The PDK used here is ASAP7 with modified .lib files: the timing, capacitance and power values were changed, while the .lef, .gds and wire RC files are unchanged. All results below are for the modified .lib, and differ from what the original PDK gives.

File: src/rtl/hbridge_pkg.sv
// rtl/hbridge_pkg.sv - shared types and default widths for the H-bridge PWM block
package hbridge_pkg;

    localparam int CNT_W_DEF = 8;
    localparam int DT_W_DEF  = 4;

    typedef enum logic [1:0] {
        LEG_OFF   = 2'd0,
        LEG_DRIVE = 2'd1,
        LEG_DEAD  = 2'd2
    } leg_state_t;

endpackage

File: src/rtl/hbridge_leg_deadtime.sv
// rtl/hbridge_leg_deadtime.sv - one half-bridge leg FSM with dead-time float insertion
module hbridge_leg_deadtime
    import hbridge_pkg::*;
#(
    parameter int DT_W = DT_W_DEF
) (
    input  logic            clk,
    input  logic            rst_n,
    input  logic            enable,
    input  logic            target,
    input  logic [DT_W-1:0] dead_time,
    output logic            leg_in,
    output logic            leg_en_n
);

    leg_state_t      state;
    logic [DT_W-1:0] dt_cnt;

    always_ff @(posedge clk) begin
        if (!rst_n) begin
            state    <= LEG_OFF;
            leg_in   <= 1'b0;
            leg_en_n <= 1'b1;
            dt_cnt   <= '0;
        end else if (!enable) begin
            // Floating is always safe, so any pending dead time is simply dropped.
            state    <= LEG_OFF;
            leg_in   <= 1'b0;
            leg_en_n <= 1'b1;
        end else begin
            case (state)
                LEG_OFF: begin
                    state    <= LEG_DRIVE;
                    leg_in   <= target;
                    leg_en_n <= 1'b0;
                end
                LEG_DRIVE: begin
                    if (target != leg_in) begin
                        if (dead_time != '0) begin
                            state    <= LEG_DEAD;
                            leg_en_n <= 1'b1;
                            dt_cnt   <= dead_time;
                        end else begin
                            leg_in <= target;
                        end
                    end
                end
                LEG_DEAD: begin
                    // Target is resampled on exit; it may have reverted to the old level.
                    if (dt_cnt <= DT_W'(1)) begin
                        state    <= LEG_DRIVE;
                        leg_in   <= target;
                        leg_en_n <= 1'b0;
                    end else begin
                        dt_cnt <= dt_cnt - DT_W'(1);
                    end
                end
                default: begin
                    state    <= LEG_OFF;
                    leg_in   <= 1'b0;
                    leg_en_n <= 1'b1;
                end
            endcase
        end
    end

endmodule

File: src/rtl/hbridge_pwm_deadtime.sv
// rtl/hbridge_pwm_deadtime.sv - H-bridge PWM: shadowed settings, period counter, leg targets
module hbridge_pwm_deadtime
    import hbridge_pkg::*;
#(
    parameter int CNT_W = CNT_W_DEF,
    parameter int DT_W  = DT_W_DEF
) (
    input  logic             clk,
    input  logic             rst_n,
    input  logic             enable,
    input  logic             brake,
    input  logic             update,
    input  logic [CNT_W-1:0] period,
    input  logic [CNT_W-1:0] duty,
    input  logic             dir,
    input  logic [DT_W-1:0]  dead_time,
    output logic             in_a,
    output logic             en_n_a,
    output logic             in_b,
    output logic             en_n_b,
    output logic             cycle_start,
    output logic             pending
);

    logic [CNT_W-1:0] pend_period, pend_duty, act_period, act_duty, cnt;
    logic [DT_W-1:0]  pend_dt, act_dt;
    logic             pend_dir, act_dir;
    logic             wrap, apply, sw_high, tgt_a, tgt_b;

    // A zero period parks the counter at 0; treating that as a wrap every
    // cycle lets a new non-zero setting still be applied while running.
    assign wrap  = (act_period == '0) || (cnt >= act_period - CNT_W'(1));
    assign apply = pending && (!enable || wrap);

    always_ff @(posedge clk) begin
        if (!rst_n) begin
            pend_period <= '0;
            pend_duty   <= '0;
            pend_dt     <= '0;
            pend_dir    <= 1'b0;
            act_period  <= '0;
            act_duty    <= '0;
            act_dt      <= '0;
            act_dir     <= 1'b0;
            pending     <= 1'b0;
            cnt         <= '0;
        end else begin
            if (apply) begin
                act_period <= pend_period;
                act_duty   <= pend_duty;
                act_dt     <= pend_dt;
                act_dir    <= pend_dir;
            end
            if (update) begin
                pend_period <= period;
                pend_duty   <= duty;
                pend_dt     <= dead_time;
                pend_dir    <= dir;
                pending     <= 1'b1;
            end else if (apply) begin
                pending <= 1'b0;
            end
            cnt <= (!enable || wrap) ? '0 : cnt + CNT_W'(1);
        end
    end

    assign cycle_start = enable && (cnt == '0);

    assign sw_high = (act_period != '0) && (cnt < act_duty);
    assign tgt_a   = !brake && !act_dir && sw_high;
    assign tgt_b   = !brake &&  act_dir && sw_high;

    hbridge_leg_deadtime #(.DT_W(DT_W)) u_leg_a (
        .clk       (clk),
        .rst_n     (rst_n),
        .enable    (enable),
        .target    (tgt_a),
        .dead_time (act_dt),
        .leg_in    (in_a),
        .leg_en_n  (en_n_a)
    );

    hbridge_leg_deadtime #(.DT_W(DT_W)) u_leg_b (
        .clk       (clk),
        .rst_n     (rst_n),
        .enable    (enable),
        .target    (tgt_b),
        .dead_time (act_dt),
        .leg_in    (in_b),
        .leg_en_n  (en_n_b)
    );

endmodule

File: config.mk
export PLATFORM = asap7
export DESIGN_NAME = hbridge_pwm_deadtime
export DESIGN_NICKNAME = d
export VERILOG_FILES = /design/src/rtl/hbridge_pkg.sv /design/src/rtl/hbridge_leg_deadtime.sv /design/src/rtl/hbridge_pwm_deadtime.sv
export SDC_FILE = /design/constraint.sdc
export NUM_CORES = 1
export LEC_CHECK = 0
export BUFFER_PORTS_ARGS = -buffer_cell BUFx2_ASAP7_75t_R
export CAP_MARGIN = 20
export CELL_PAD_IN_SITES_DETAIL_PLACEMENT = 1
export CELL_PAD_IN_SITES_GLOBAL_PLACEMENT = 1
export CORE_MARGIN = 1
export CORE_UTILIZATION = 51
export CORNER = TC
export CTS_CLUSTER_SIZE = 28
export DETAILED_ROUTE_END_ITERATION = 10
export HOLD_SLACK_MARGIN = 6.0
export PLACE_DENSITY_LB_ADDON = 0.1
export SYNTH_ARGS = -nofsm -noshare
export SYNTH_HDL_FRONTEND = slang
export SYNTH_SLANG_ARGS = --single-unit
export TC_NLDM_LIB_FILES = /design/modified/asap7sc7p5t_AO_RVT_TT_nldm_211120.lib /design/modified/asap7sc7p5t_INVBUF_RVT_TT_nldm_220122.lib /design/modified/asap7sc7p5t_OA_RVT_TT_nldm_211120.lib /design/modified/asap7sc7p5t_SIMPLE_RVT_TT_nldm_211120.lib /design/modified/asap7sc7p5t_SEQ_RVT_TT_nldm_220123.lib
export TNS_END_PERCENT = 50
File: constraint.sdc
# times in ps, capacitances in fF
create_clock -name clk -period 1370 [get_ports clk]
set_clock_uncertainty 10 [all_clocks]
set_input_delay 274 -clock clk [delete_from_list [all_inputs] [get_ports clk]]
set_output_delay 274 -clock clk [all_outputs]
set_load 1 [all_outputs]
File: asap7_excerpts/config.mk
# Some lines of asap7/config.mk
# A value set with ?= is a default, which the design's own settings replace.
export DONT_USE_CELLS          = *x1p*_ASAP7* *xp*_ASAP7*
export DONT_USE_CELLS          += SDF* ICG*
export IO_PLACER_H             ?= M4
export IO_PLACER_V             ?= M5
export MIN_ROUTING_LAYER       ?= M2
export MIN_CLK_ROUTING_LAYER   ?= M4
export MAX_ROUTING_LAYER       ?= M7
File: asap7_excerpts/tech.lef
# Some lines of asap7/lef/asap7_tech_1x_201209.lef
LAYER M1
  TYPE ROUTING ;
  DIRECTION VERTICAL ;
  PITCH 0.036 ;
  WIDTH 0.018 ;
END M1
LAYER M2
  TYPE ROUTING ;
  DIRECTION HORIZONTAL ;
  WIDTH 0.018 ;
  PITCH 0.045 0.036 ;
END M2
LAYER M3
  TYPE ROUTING ;
  DIRECTION VERTICAL ;
  PITCH 0.036 ;
  WIDTH 0.018 ;
END M3
LAYER M4
  TYPE ROUTING ;
  DIRECTION HORIZONTAL ;
  PITCH 0.048 ;
  WIDTH 0.024 ;
END M4
LAYER M5
  TYPE ROUTING ;
  DIRECTION VERTICAL ;
  PITCH 0.048 ;
  WIDTH 0.024 ;
END M5
LAYER M6
  TYPE ROUTING ;
  DIRECTION HORIZONTAL ;
  PITCH 0.064 ;
  WIDTH 0.032 ;
END M6
LAYER M7
  TYPE ROUTING ;
  DIRECTION VERTICAL ;
  PITCH 0.064 ;
  WIDTH 0.032 ;
  TYPE ROUTING ;
  DIRECTION VERTICAL ;
END M7
# Some lines of asap7/lef/asap7sc7p5t_28_R_1x_220121a.lef
SITE asap7sc7p5t
  CLASS CORE ;
  SIZE 0.054 BY 0.270 ;
END asap7sc7p5t
File: asap7_excerpts/setRC.tcl
# Some lines of asap7/setRC.tcl
# kohm/um and fF/um, for estimates until the routed wires are extracted.
set_layer_rc -layer M2 -resistance 4.62311E-02 -capacitance 1.84542E-01
set_layer_rc -layer M3 -resistance 3.63251E-02 -capacitance 1.53955E-01
set_layer_rc -layer M4 -resistance 2.03083E-02 -capacitance 1.89434E-01
set_layer_rc -layer M5 -resistance 1.93005E-02 -capacitance 1.71593E-01
set_layer_rc -layer M6 -resistance 1.18619E-02 -capacitance 1.76146E-01
set_layer_rc -layer M7 -resistance 1.25311E-02 -capacitance 1.47030E-01
set_wire_rc -signal -resistance 3.23151E-02 -capacitance 1.73323E-01
set_wire_rc -clock -resistance 5.13971E-02 -capacitance 1.44549E-01
File: asap7_excerpts/modified/cells.lib
/* modified .lib (not the original values) */
/* An excerpt, not the whole library; the values are the modified ones that the flow read. Cells:
   for some kinds of gate, the type with the most instances after synthesis. It also covers part of
   the worst setup path after layout. Some of that path's arcs have their delay table, with only the
   index points near the path's slews and loads. The other tables are samples, cut to their first
   index points. Units and nominal conditions, the same in each file, are given once. Everything
   else is left out. */
/* /design/modified/asap7sc7p5t_AO_RVT_TT_nldm_211120.lib (modified) */
library (asap7sc7p5t_AO_RVT_TT_nldm_211120) {
  delay_model : table_lookup;
  capacitive_load_unit (1,ff);
  leakage_power_unit : "1pW";
  time_unit : "1ps";
  voltage_unit : "1V";
  nom_voltage : 0.7;
  lu_table_template (delay_template_7x7_x1) {
    variable_1 : input_net_transition;
    variable_2 : total_output_net_capacitance;
  }
  cell (AO21x1_ASAP7_75t_R) {
    area : 0.08748;
    leakage_power () {
      value : 126.186;
    }
    pin (Y) {
      direction : output;
      function : "(A1 * A2) + (B)";
      timing () {
        related_pin : "A1";
        timing_sense : positive_unate;
        timing_type : combinational;
        cell_rise (delay_template_7x7_x1) {
          index_1 ("5, 10");
          index_2 ("0.72, 1.44, 2.88");
          values ( \
            "16.4919, 19.7289, 25.6107", \
            "17.5878, 20.8231, 26.6996" \
          );
        }
      }
    }
    pin (A1) {
      direction : input;
      capacitance : 0.467061;
    }
    pin (A2) {
      direction : input;
      capacitance : 0.478817;
    }
    pin (B) {
      direction : input;
      capacitance : 0.479419;
    }
  }
}
/* /design/modified/asap7sc7p5t_INVBUF_RVT_TT_nldm_220122.lib (modified) */
library (asap7sc7p5t_INVBUF_RVT_TT_nldm_211120) {
  lu_table_template (delay_template_7x7_x1) {
    variable_1 : input_net_transition;
    variable_2 : total_output_net_capacitance;
  }
  power_lut_template (power_template_7x7_x1) {
    variable_1 : input_transition_time;
    variable_2 : total_output_net_capacitance;
  }
  cell (BUFx2_ASAP7_75t_R) {
    area : 0.0729;
    leakage_power () {
      value : 160.983;
    }
    pin (Y) {
      direction : output;
      function : "A";
      timing () {
        related_pin : "A";
        timing_sense : positive_unate;
        timing_type : combinational;
        cell_rise (delay_template_7x7_x1) {
          index_1 ("5, 10, 20, 40");
          index_2 ("1.44, 2.88, 5.76, 11.52");
          values ( \
            "17.8247, 21.3145, 27.6032, 39.6426", \
            "19.6957, 23.1122, 29.5161, 41.4839", \
            "23.096, 26.5356, 32.7965, 44.7615", \
            "28.7343, 32.2816, 38.6078, 50.624" \
          );
        }
      }
    }
    pin (A) {
      direction : input;
      capacitance : 0.550307;
    }
  }
  cell (INVx1_ASAP7_75t_R) {
    area : 0.04374;
    leakage_power () {
      value : 43.9966;
    }
    pin (Y) {
      direction : output;
      function : "!A";
      timing () {
        related_pin : "A";
        timing_sense : negative_unate;
        timing_type : combinational;
        cell_rise (delay_template_7x7_x1) {
          index_1 ("5, 10, 20");
          index_2 ("0.72, 1.44");
          values ( \
            "12.7092, 18.1079", \
            "16.0068, 21.3733", \
            "21.3315, 28.0942" \
          );
        }
      }
      internal_power () {
        related_pin : "A";
        rise_power (power_template_7x7_x1) {
          index_1 ("5, 10, 20");
          index_2 ("0.72, 1.44, 2.88");
          values ( \
            "0.091182, 0.0935678, 0.0951795", \
            "0.0871777, 0.0894285, 0.0901177", \
            "0.0857737, 0.0871965, 0.0900248" \
          );
        }
      }
    }
    pin (A) {
      direction : input;
      capacitance : 0.576533;
    }
  }
}
/* /design/modified/asap7sc7p5t_OA_RVT_TT_nldm_211120.lib (modified) */
library (asap7sc7p5t_OA_RVT_TT_nldm_211120) {
  lu_table_template (delay_template_7x7_x1) {
    variable_1 : input_net_transition;
    variable_2 : total_output_net_capacitance;
  }
  power_lut_template (power_template_7x7_x1) {
    variable_1 : input_transition_time;
    variable_2 : total_output_net_capacitance;
  }
  cell (OA211x2_ASAP7_75t_R) {
    area : 0.11664;
    leakage_power () {
      value : 123.588;
    }
    pin (Y) {
      direction : output;
      function : "(A1 * B * C) + (A2 * B * C)";
      timing () {
        related_pin : "A1";
        timing_sense : positive_unate;
        timing_type : combinational;
        cell_rise (delay_template_7x7_x1) {
          index_1 ("5, 10, 20");
          index_2 ("1.44, 2.88, 5.76");
          values ( \
            "47.67, 55.2565, 67.9228", \
            "50.2233, 57.8192, 70.4706", \
            "55.8317, 63.4002, 76.0142" \
          );
        }
      }
      internal_power () {
        related_pin : "C";
        when : "(!A1 * A2 * B)";
        rise_power (power_template_7x7_x1) {
          index_1 ("5, 10, 20");
          index_2 ("1.44, 2.88");
          values ( \
            "0.151434, 0.156409", \
            "0.149848, 0.154934", \
            "0.148719, 0.153415" \
          );
        }
      }
    }
    pin (A1) {
      direction : input;
      capacitance : 0.47833;
    }
    pin (A2) {
      direction : input;
      capacitance : 0.50657;
    }
    pin (B) {
      direction : input;
      capacitance : 0.385936;
    }
    pin (C) {
      direction : input;
      capacitance : 0.396365;
    }
  }
}
/* /design/modified/asap7sc7p5t_SIMPLE_RVT_TT_nldm_211120.lib (modified) */
library (asap7sc7p5t_SIMPLE_RVT_TT_nldm_211120) {
  lu_table_template (delay_template_7x7_x1) {
    variable_1 : input_net_transition;
    variable_2 : total_output_net_capacitance;
  }
  cell (AND3x1_ASAP7_75t_R) {
    area : 0.08748;
    leakage_power () {
      value : 57.4332;
    }
    pin (Y) {
      direction : output;
      function : "(A * B * C)";
    }
    pin (A) {
      direction : input;
      capacitance : 0.477702;
    }
    pin (B) {
      direction : input;
      capacitance : 0.447942;
    }
    pin (C) {
      direction : input;
      capacitance : 0.447355;
    }
  }
  cell (AND4x2_ASAP7_75t_R) {
    area : 0.11664;
    pin (Y) {
      direction : output;
      function : "(A * B * C * D)";
      timing () {
        related_pin : "B";
        timing_sense : positive_unate;
        timing_type : combinational;
        cell_rise (delay_template_7x7_x1) {
          index_1 ("40, 80");
          index_2 ("1.44, 2.88");
          values ( \
            "72.8215, 80.9535", \
            "85.7828, 94.09" \
          );
        }
      }
    }
    pin (A) {
      direction : input;
      capacitance : 0.481223;
    }
    pin (B) {
      direction : input;
      capacitance : 0.446436;
    }
    pin (C) {
      direction : input;
      capacitance : 0.444433;
    }
    pin (D) {
      direction : input;
      capacitance : 0.458311;
    }
  }
  cell (MAJx2_ASAP7_75t_R) {
    area : 0.13122;
    leakage_power () {
      value : 131.749;
    }
    pin (Y) {
      direction : output;
      function : "(A * B) + (A * C) + (B * C)";
      timing () {
        related_pin : "A";
        timing_sense : positive_unate;
        timing_type : combinational;
        cell_rise (delay_template_7x7_x1) {
          index_1 ("5, 10, 20");
          index_2 ("1.44, 2.88, 5.76");
          values ( \
            "22.0246, 25.9328, 32.5686", \
            "23.5238, 27.4242, 34.0597", \
            "26.8114, 30.6965, 37.3312" \
          );
        }
      }
    }
    pin (A) {
      direction : input;
      capacitance : 0.490047;
    }
    pin (B) {
      direction : input;
      capacitance : 0.924722;
    }
    pin (C) {
      direction : input;
      capacitance : 0.786388;
    }
  }
  cell (NAND2x1_ASAP7_75t_R) {
    area : 0.08748;
    leakage_power () {
      value : 63.8648;
    }
    pin (Y) {
      direction : output;
      function : "(!A) + (!B)";
      timing () {
        related_pin : "A";
        timing_sense : negative_unate;
        timing_type : combinational;
        cell_rise (delay_template_7x7_x1) {
          index_1 ("5, 10");
          index_2 ("0.72, 1.44, 2.88");
          values ( \
            "13.1789, 16.9435, 24.286", \
            "15.3575, 19.2456, 26.5636" \
          );
        }
      }
    }
    pin (A) {
      direction : input;
      capacitance : 1.0595;
    }
    pin (B) {
      direction : input;
      capacitance : 1.05965;
    }
  }
  cell (NOR2x1_ASAP7_75t_R) {
    area : 0.08748;
    leakage_power () {
      value : 54.1614;
    }
    pin (Y) {
      direction : output;
      function : "(!A * !B)";
      timing () {
        related_pin : "A";
        timing_sense : negative_unate;
        timing_type : combinational;
        cell_rise (delay_template_7x7_x1) {
          index_1 ("5, 10, 20");
          index_2 ("0.72, 1.44");
          values ( \
            "14.7189, 19.1684", \
            "17.1035, 21.5881", \
            "20.8895, 25.8797" \
          );
        }
      }
    }
    pin (A) {
      direction : input;
      capacitance : 1.14155;
    }
    pin (B) {
      direction : input;
      capacitance : 1.15959;
    }
  }
  cell (OR3x1_ASAP7_75t_R) {
    area : 0.08748;
    leakage_power () {
      value : 95.8229;
    }
    pin (Y) {
      direction : output;
      function : "(A) + (B) + (C)";
      timing () {
        related_pin : "A";
        timing_sense : positive_unate;
        timing_type : combinational;
        cell_rise (delay_template_7x7_x1) {
          index_1 ("5, 10");
          index_2 ("0.72, 1.44, 2.88");
          values ( \
            "13.5708, 16.6923, 22.6243", \
            "15.28, 18.3956, 24.337" \
          );
        }
      }
    }
    pin (A) {
      direction : input;
      capacitance : 0.585594;
    }
    pin (B) {
      direction : input;
      capacitance : 0.547531;
    }
    pin (C) {
      direction : input;
      capacitance : 0.547815;
    }
  }
  cell (XNOR2x2_ASAP7_75t_R) {
    area : 0.16038;
    leakage_power () {
      value : 227.076;
    }
    pin (Y) {
      direction : output;
      function : "(A * B) + (!A * !B)";
      timing () {
        related_pin : "A";
        timing_sense : positive_unate;
        timing_type : combinational;
        when : "B";
        cell_rise (delay_template_7x7_x1) {
          index_1 ("5, 10");
          index_2 ("1.44, 2.88");
          values ( \
            "36.8678, 43.0897", \
            "38.8116, 45.0328" \
          );
        }
      }
    }
    pin (A) {
      direction : input;
      capacitance : 1.0991;
    }
    pin (B) {
      direction : input;
      capacitance : 1.06259;
    }
  }
}
/* /design/modified/asap7sc7p5t_SEQ_RVT_TT_nldm_220123.lib (modified) */
library (asap7sc7p5t_SEQ_RVT_TT_nldm_220123) {
  lu_table_template (delay_template_7x7) {
    variable_1 : input_net_transition;
    variable_2 : total_output_net_capacitance;
  }
  power_lut_template (passive_power_template_7x1) {
    variable_1 : input_transition_time;
  }
  cell (DFFHQNx1_ASAP7_75t_R) {
    area : 0.2916;
    leakage_power () {
      value : 209.061;
    }
    pin (QN) {
      direction : output;
      function : "IQN";
      timing () {
        related_pin : "CLK";
        timing_sense : non_unate;
        timing_type : rising_edge;
        cell_rise (delay_template_7x7) {
          index_1 ("5, 10");
          index_2 ("0.72, 1.44");
          values ( \
            "62.8267, 69.3564", \
            "65.1391, 71.6762" \
          );
        }
      }
    }
    pin (CLK) {
      direction : input;
      capacitance : 0.531704;
      internal_power () {
        when : "(!D * !QN)";
        fall_power (passive_power_template_7x1) {
          index_1 ("5, 10");
          values ( \
            "0.413163, 0.410692" \
          );
        }
      }
    }
    pin (D) {
      direction : input;
      capacitance : 0.625881;
    }
    ff (IQN,IQNN) {
      clocked_on : "CLK";
      next_state : "!D";
    }
  }
}
Results with the modified .lib:
* Yosys cells after proc, flatten, opt, wreduce, memory -nomap -nowiden *
Cells that the tools add are included.

word-level totals
  register bits after elaboration = 67
  word-level logic and storage cells = 103
  input port bits = 26
  output and inout port bits = 6

cells by class
  eq/ne operators = 16
  $add $sub $neg = 4
  mux-type cells = 31
  reduce and logical (&&, ||, !) cells = 29
  bitwise logic cells = 1
  order comparisons = 4

operator list
  operator                                               number
  2-to-1 mux 4 bit                                       5
  logical NOT 8 bit                                      2
  one-hot mux 4 bit (2 select lines)                     2
  2-to-1 mux 1 bit                                       13
  one-hot mux 1 bit (3 select lines)                     4
  one-hot mux 2 bit (3 select lines)                     2
  AND reduction 3 bit                                    4
  2-to-1 mux 2 bit                                       5
  inequality test 2 x 1 -> 1 bit, second input constant  5
  inequality test 2 bit, second input constant           5
  AND reduction 5 bit                                    2
  adder 8 x 1 -> 8 bit, second input constant            1
  >= comparator 8 bit                                    1
  <= comparator 4 x 1 -> 1 bit, second input constant    2
  less-than comparator 8 bit                             1
  nonzero test 8 bit                                     1
  subtractor 4 x 1 -> 4 bit, second input constant       2
  subtractor 8 x 1 -> 8 bit, second input constant       1
  logical AND 1 bit                                      7
  nonzero test 2 bit                                     3
  equality test 2 x 1 -> 1 bit, second input constant    2
  equality test 2 bit, second input constant             2
  logical NOT 2 bit                                      2
  nonzero test 4 bit                                     1
  6 further kinds                                        10

* Logic depth before layout (Yosys ltp) *
  word-level depth = 7
  depth in mapped cells = 10
  mapped depth without buffers = 7

* Cells and area by module *
Synthesis repeated with hierarchy kept, for this count alone.

second synthesis, totals
  cell total of the unflattened synthesis = 440
  area, all modules = 54.442 µm²

by module, submodules not included
  module                area an instance (µm²)  times used  cells each  sequential area each (µm²)
  hbridge_pwm_deadtime  37.441                  1           308         14.872
  hbridge_leg_deadtime  8.500                   2           66          2.333

* Worst setup path before layout *
OpenSTA, ideal clock, no wires.

  path kind = input to output
  from = in enable
  to = out cycle_start
  path buffers = 1
  required time = 1086.0 ps
  data arrival time = 365.9 ps
  slack = 720.1 ps
  stages on the path = 2
  cells stage by stage = BUFx2 -> AND4x2

between the ends
  longest elaborated chain between the ends = 1

ends and longest elaborated chain
  what               line                        source
  start, declared    hbridge_pwm_deadtime.sv:10  input logic enable,
  logical AND 1 bit  hbridge_pwm_deadtime.sv:67  assign cycle_start = enable && (cnt == '0);
  end, declared      hbridge_pwm_deadtime.sv:21  output logic cycle_start,

No other way between the ends.

* Final worst setup path *
Same ends and word-level chain as after synthesis.

* Use of the excerpt's cells after synthesis *
cells by type
  cell                           number  area (µm²)
  INVx1                          84      3.674
  DFFHQNx1                       67      19.537
  OA211x2                        53      6.182
  NAND2x1                        33      2.887
  AO21x1                         31      2.712
  BUFx2                          30      2.187
  AND3x1                         18      1.575
  OR3x1                          10      0.875
  NOR2x1                         9       0.787
  XNOR2x2                        8       1.283
  AND4x2                         3       0.350
  MAJx2                          1       0.131
  types not in the excerpt (28)  101     12.976
  all cells                      448     55.156

* Cell delays on the worst setup path of the routed design *
Extracted parasitics: loads include the wires, and delays are computed at the effective capacitance, not at the whole load.

launch
  path kind = input to output
  input arrival = 274.0 ps

arcs
  cell    pins  edges       wire delay to the input (ps)  slew at the input (ps)  load capacitance (fF)  cell delay (ps)
  BUFx2   A->Y  rise->rise  0.0                           0.1                     8.37                   30.3
  AND4x2  B->Y  rise->rise  0.6                           44.6                    0.69                   70.0
  BUFx2   A->Y  rise->rise  0.1                           26.1                    1.11                   24.0

at the end point
  data arrival time = 399.1 ps
  required time = 1086.0 ps
  slack = 686.9 ps

Results with the modified .lib:
==> flow_summary.yaml <==
detailed_routing:
  viasPerCell: 7.116
  drt-total-wl_microns: 1013
  wl_per_cell_microns: 1.872
  drc_errors: 0
  drtIter0Drc: 78
  dr_total_vias: 3850
  drtPass1Iterations: 4
  ant_nets: 0
clock_network:
  clock_latency_ps: 71
  numCtsBuffers: 9
  clkTransAtPathRegs_ps: 41
  cts-root-buf: "BUFx2"
  cts_tree: "built"
  post_cts_resized: 0
  clock_path_buffers: 2
  cts_hold_buffers: 0
  numClockSinks: 67
  cts_setup_buffers: 0
  h-tree-depth: 3
sta:
  tightest_slew_ps: 193.4
  max_slew_margin_pct: 39.55
  finalHoldViolCount: 0
  setup_viol: 0
  timing.final.crit_share_pct: 49.86
  drv_slew: 0
  grt_setup_unrepaired: "false"
  hold_ws_ps: 77.79
  finalWorstSetupSlack_ps: 686.9
  fin_crit_ps: 683.1
  max_freq_mhz: 1464
  setup_tns_ps: 0
power_and_ir_drop:
  vdd_ir_drop_max_v: 0.0008163
  seq_power_share_pct: 34.3
  power.total_uw: 167.2
  p_leak_nw: 43.76
  p_int_uw: 99.33
  p_switching_uw: 67.82
  p_per_area_nw_per_um2: 2850
  power_frac_comb_pct: 44.9
  swShare_pct: 40.56
  p_clk_share_pct: 20.8
placed_design:
  place.gp.congestion: 0.5443
  port_buffers: 31
  pre_cts_ws_ps: 687.4
  hpwl_microns: 747.8
  place_area_sq_um: 57.39
  placed_cells: 525
floorplanning:
  num_rows: 38
  fp.dieW_microns: 12.40
  die_h_microns: 12.40
  dieArea_sq_um: 153.7
  io_pins: 32
  core_sq_um: 106.4
  initial_core_util_pct: 51.85
global_route:
  m2_usage_pct: 19.94
  grt.m4_usage_pct: 2.684
  grt_overflow: 0
  grt_use_m3_pct: 16.39
  grt_usage_pct: 8.410
  grt_pass1_vias: 3675
  grt-busiest-layer: "M2"
  grt_max_degree: 65
  grt_pass1_wl_microns: 1692
worst_hold_path:
  whs_endpoint: "u_leg_b.dt_cnt[3]"
  min_delay_path_depth: 2
  hold_class: "reg -> reg"
  min_from: "act_dt[3]"
critical_path:
  rr_worst_depth: 7
  rrSetupSlack_ps: 720
  path_class: "in -> out"
  critPathLaunchType: "input pin"
  rr_startpoint: "cnt[6]"
  critPathMaxFanout: 10
  cp-end-kind: "output pin"
  worstPathArrival_ps: 399
  critPathRequiredTime_ps: 1086
  worstReg2RegEnd: "act_period[0]"
logic_synthesis:
  synthCells: 448
  syn_area_sq_um: 55.16
  synth.avg_cell_area_sq_um: 0.1231
  syn-num-nets: 474
  async_flop_share_pct: 0
  synth-main-ff-cell: "DFFHQNx1"
  ys_seq_area_share_pct: 35.42
  synth_cell_types: 40
  synth-seq-cells: 67
  yosysWarnings: 1
finish:
  area_growth_pct: 6.371
  drive_gt1_share_pct: 35.27
  fillers: 776
  nets: 486
  multi_input_area_sq_um: 29.50
  stdcell_area_sq_um: 58.67
  diodes: 0
  stdcell_count: 541
  final-seq-area_sq_um: 19.54
  final_core_util_pct: 55.15
flow_run:
  drv_cap: 0
run_status:
  run_status: "completed"
==> kinds of logic (layout without fill, tap and decap cells) <==
kind of cell / after synthesis / count (layout) / synth area share [%]
AOI/OAI and AO/OA: 143 / 143 / 31.59
buffers and inverters: 117 / 134 / 11.10
DFF: 67 / 67 / 35.42
and+or+nand+nor: 109 / 109 / 18.40
xor gates and xnor gates: 11 / 11 / 3.251
adders and majority gates: 1 / 1 / 0.2379
==> layer usage <==
metal  wire length (microns)  vias to the layer above  share of wire (%)
M5                        17                        0                1.7
M3                       477                      135                 47
M1                         -                     1569                  -
M7                         0                        -                  0
M4                        65                       17                6.4
M6                         0                        0                  0
M2                       452                     2129                 45
==> synthesized netlist by cell type, types with 6 or more instances <==
master / count / share of area [%]
AND3x1: 18 / 2.9
AOI21x1: 8 / 1.7
DFFHQNx1: 67 / 35
INVx1: 84 / 6.7
NOR2x1: 9 / 1.4
NAND2x1: 33 / 5.2
AO32x1: 7 / 1.5
OA21x2: 11 / 2.0
BUFx2: 30 / 4.0
OAI21x1: 6 / 1.3
XNOR2x2: 8 / 2.3
OA211x2: 53 / 11
AND2x2: 16 / 2.5
OA31x2: 7 / 2.8
AO21x1: 31 / 4.9
AND4x1: 10 / 1.9
OR3x1: 10 / 1.6
==> worst max-delay path: stages <==
cell	delay, ps
BUFx2	30
AND4x2	70
BUFx2	24
==> layout make-up <==
class                      instances  area share (%)
tap                               76           3.777
sequential                        67           33.30
clock inverter                     4          0.6213
inverter                          86           6.461
clock buffer                      12           1.566
timing repair buffer              32           4.001
multi-input combinational        264           50.27
==> registers in the layout, indices dropped and copies added, names as in the netlist <==
signal / cells
act_duty: 8
pend_dir: 1
u_leg_b.leg_en_n: 1
u_leg_a.dt_cnt: 4
u_leg_a.state: 2
u_leg_a.leg_in: 1
act_dt: 4
act_period: 8
pend_dt: 4
cnt: 8
u_leg_b.dt_cnt: 4
pend_period: 8
pend_duty: 8
u_leg_b.state: 2
u_leg_b.leg_in: 1
pending: 1
u_leg_a.leg_en_n: 1
act_dir: 1
==> worst max path at each step <==
stage / endpoint / start / depth (start not counted)
5_1_grt: cycle_start / enable / 3
2_1_floorplan: cycle_start / enable / 2
6_report: cycle_start / enable / 3
4_1_cts: cycle_start / enable / 3
3_5_place_dp: cycle_start / enable / 3
3_3_place_gp: cycle_start / enable / 3
==> power by group through the flow <==
| stage | Sequential [mW] | Combinational (mW) | Clock [mW] |
|---|---|---|---|
| floorplan | 0.0571 | 0.0698 | 0 |
| global placement | 0.0590 | 0.0736 | 0 |
| detailed placement | 0.0593 | 0.0747 | 0 |
| CTS | 0.0573 | 0.0749 | 0.0353 |
| global route | 0.0579 | 0.0786 | 0.0372 |
| finish | 0.0573 | 0.0751 | 0.0348 |
==> cells in the final DEF, fill, tap and decap left out, types with 3 or more instances in the layout <==
master,count
AND3x1,18
AOI22x1,3
DFFHQNx1,67
INVx1,84
OR3x1,10
NAND2x1,33
OAI21x1,6
AND2x2,16
AO21x1,31
OA31x2,7
AO31x2,3
BUFx2,42
NOR2x1,9
AOI21x1,8
AND4x1,10
AO22x1,3
OR4x2,3
OA21x2,11
OA211x2,53
AO32x1,7
XNOR2x2,8
AOI211x1,3
AND4x2,3
No activity file was read; power rests on OpenSTA's default activity.
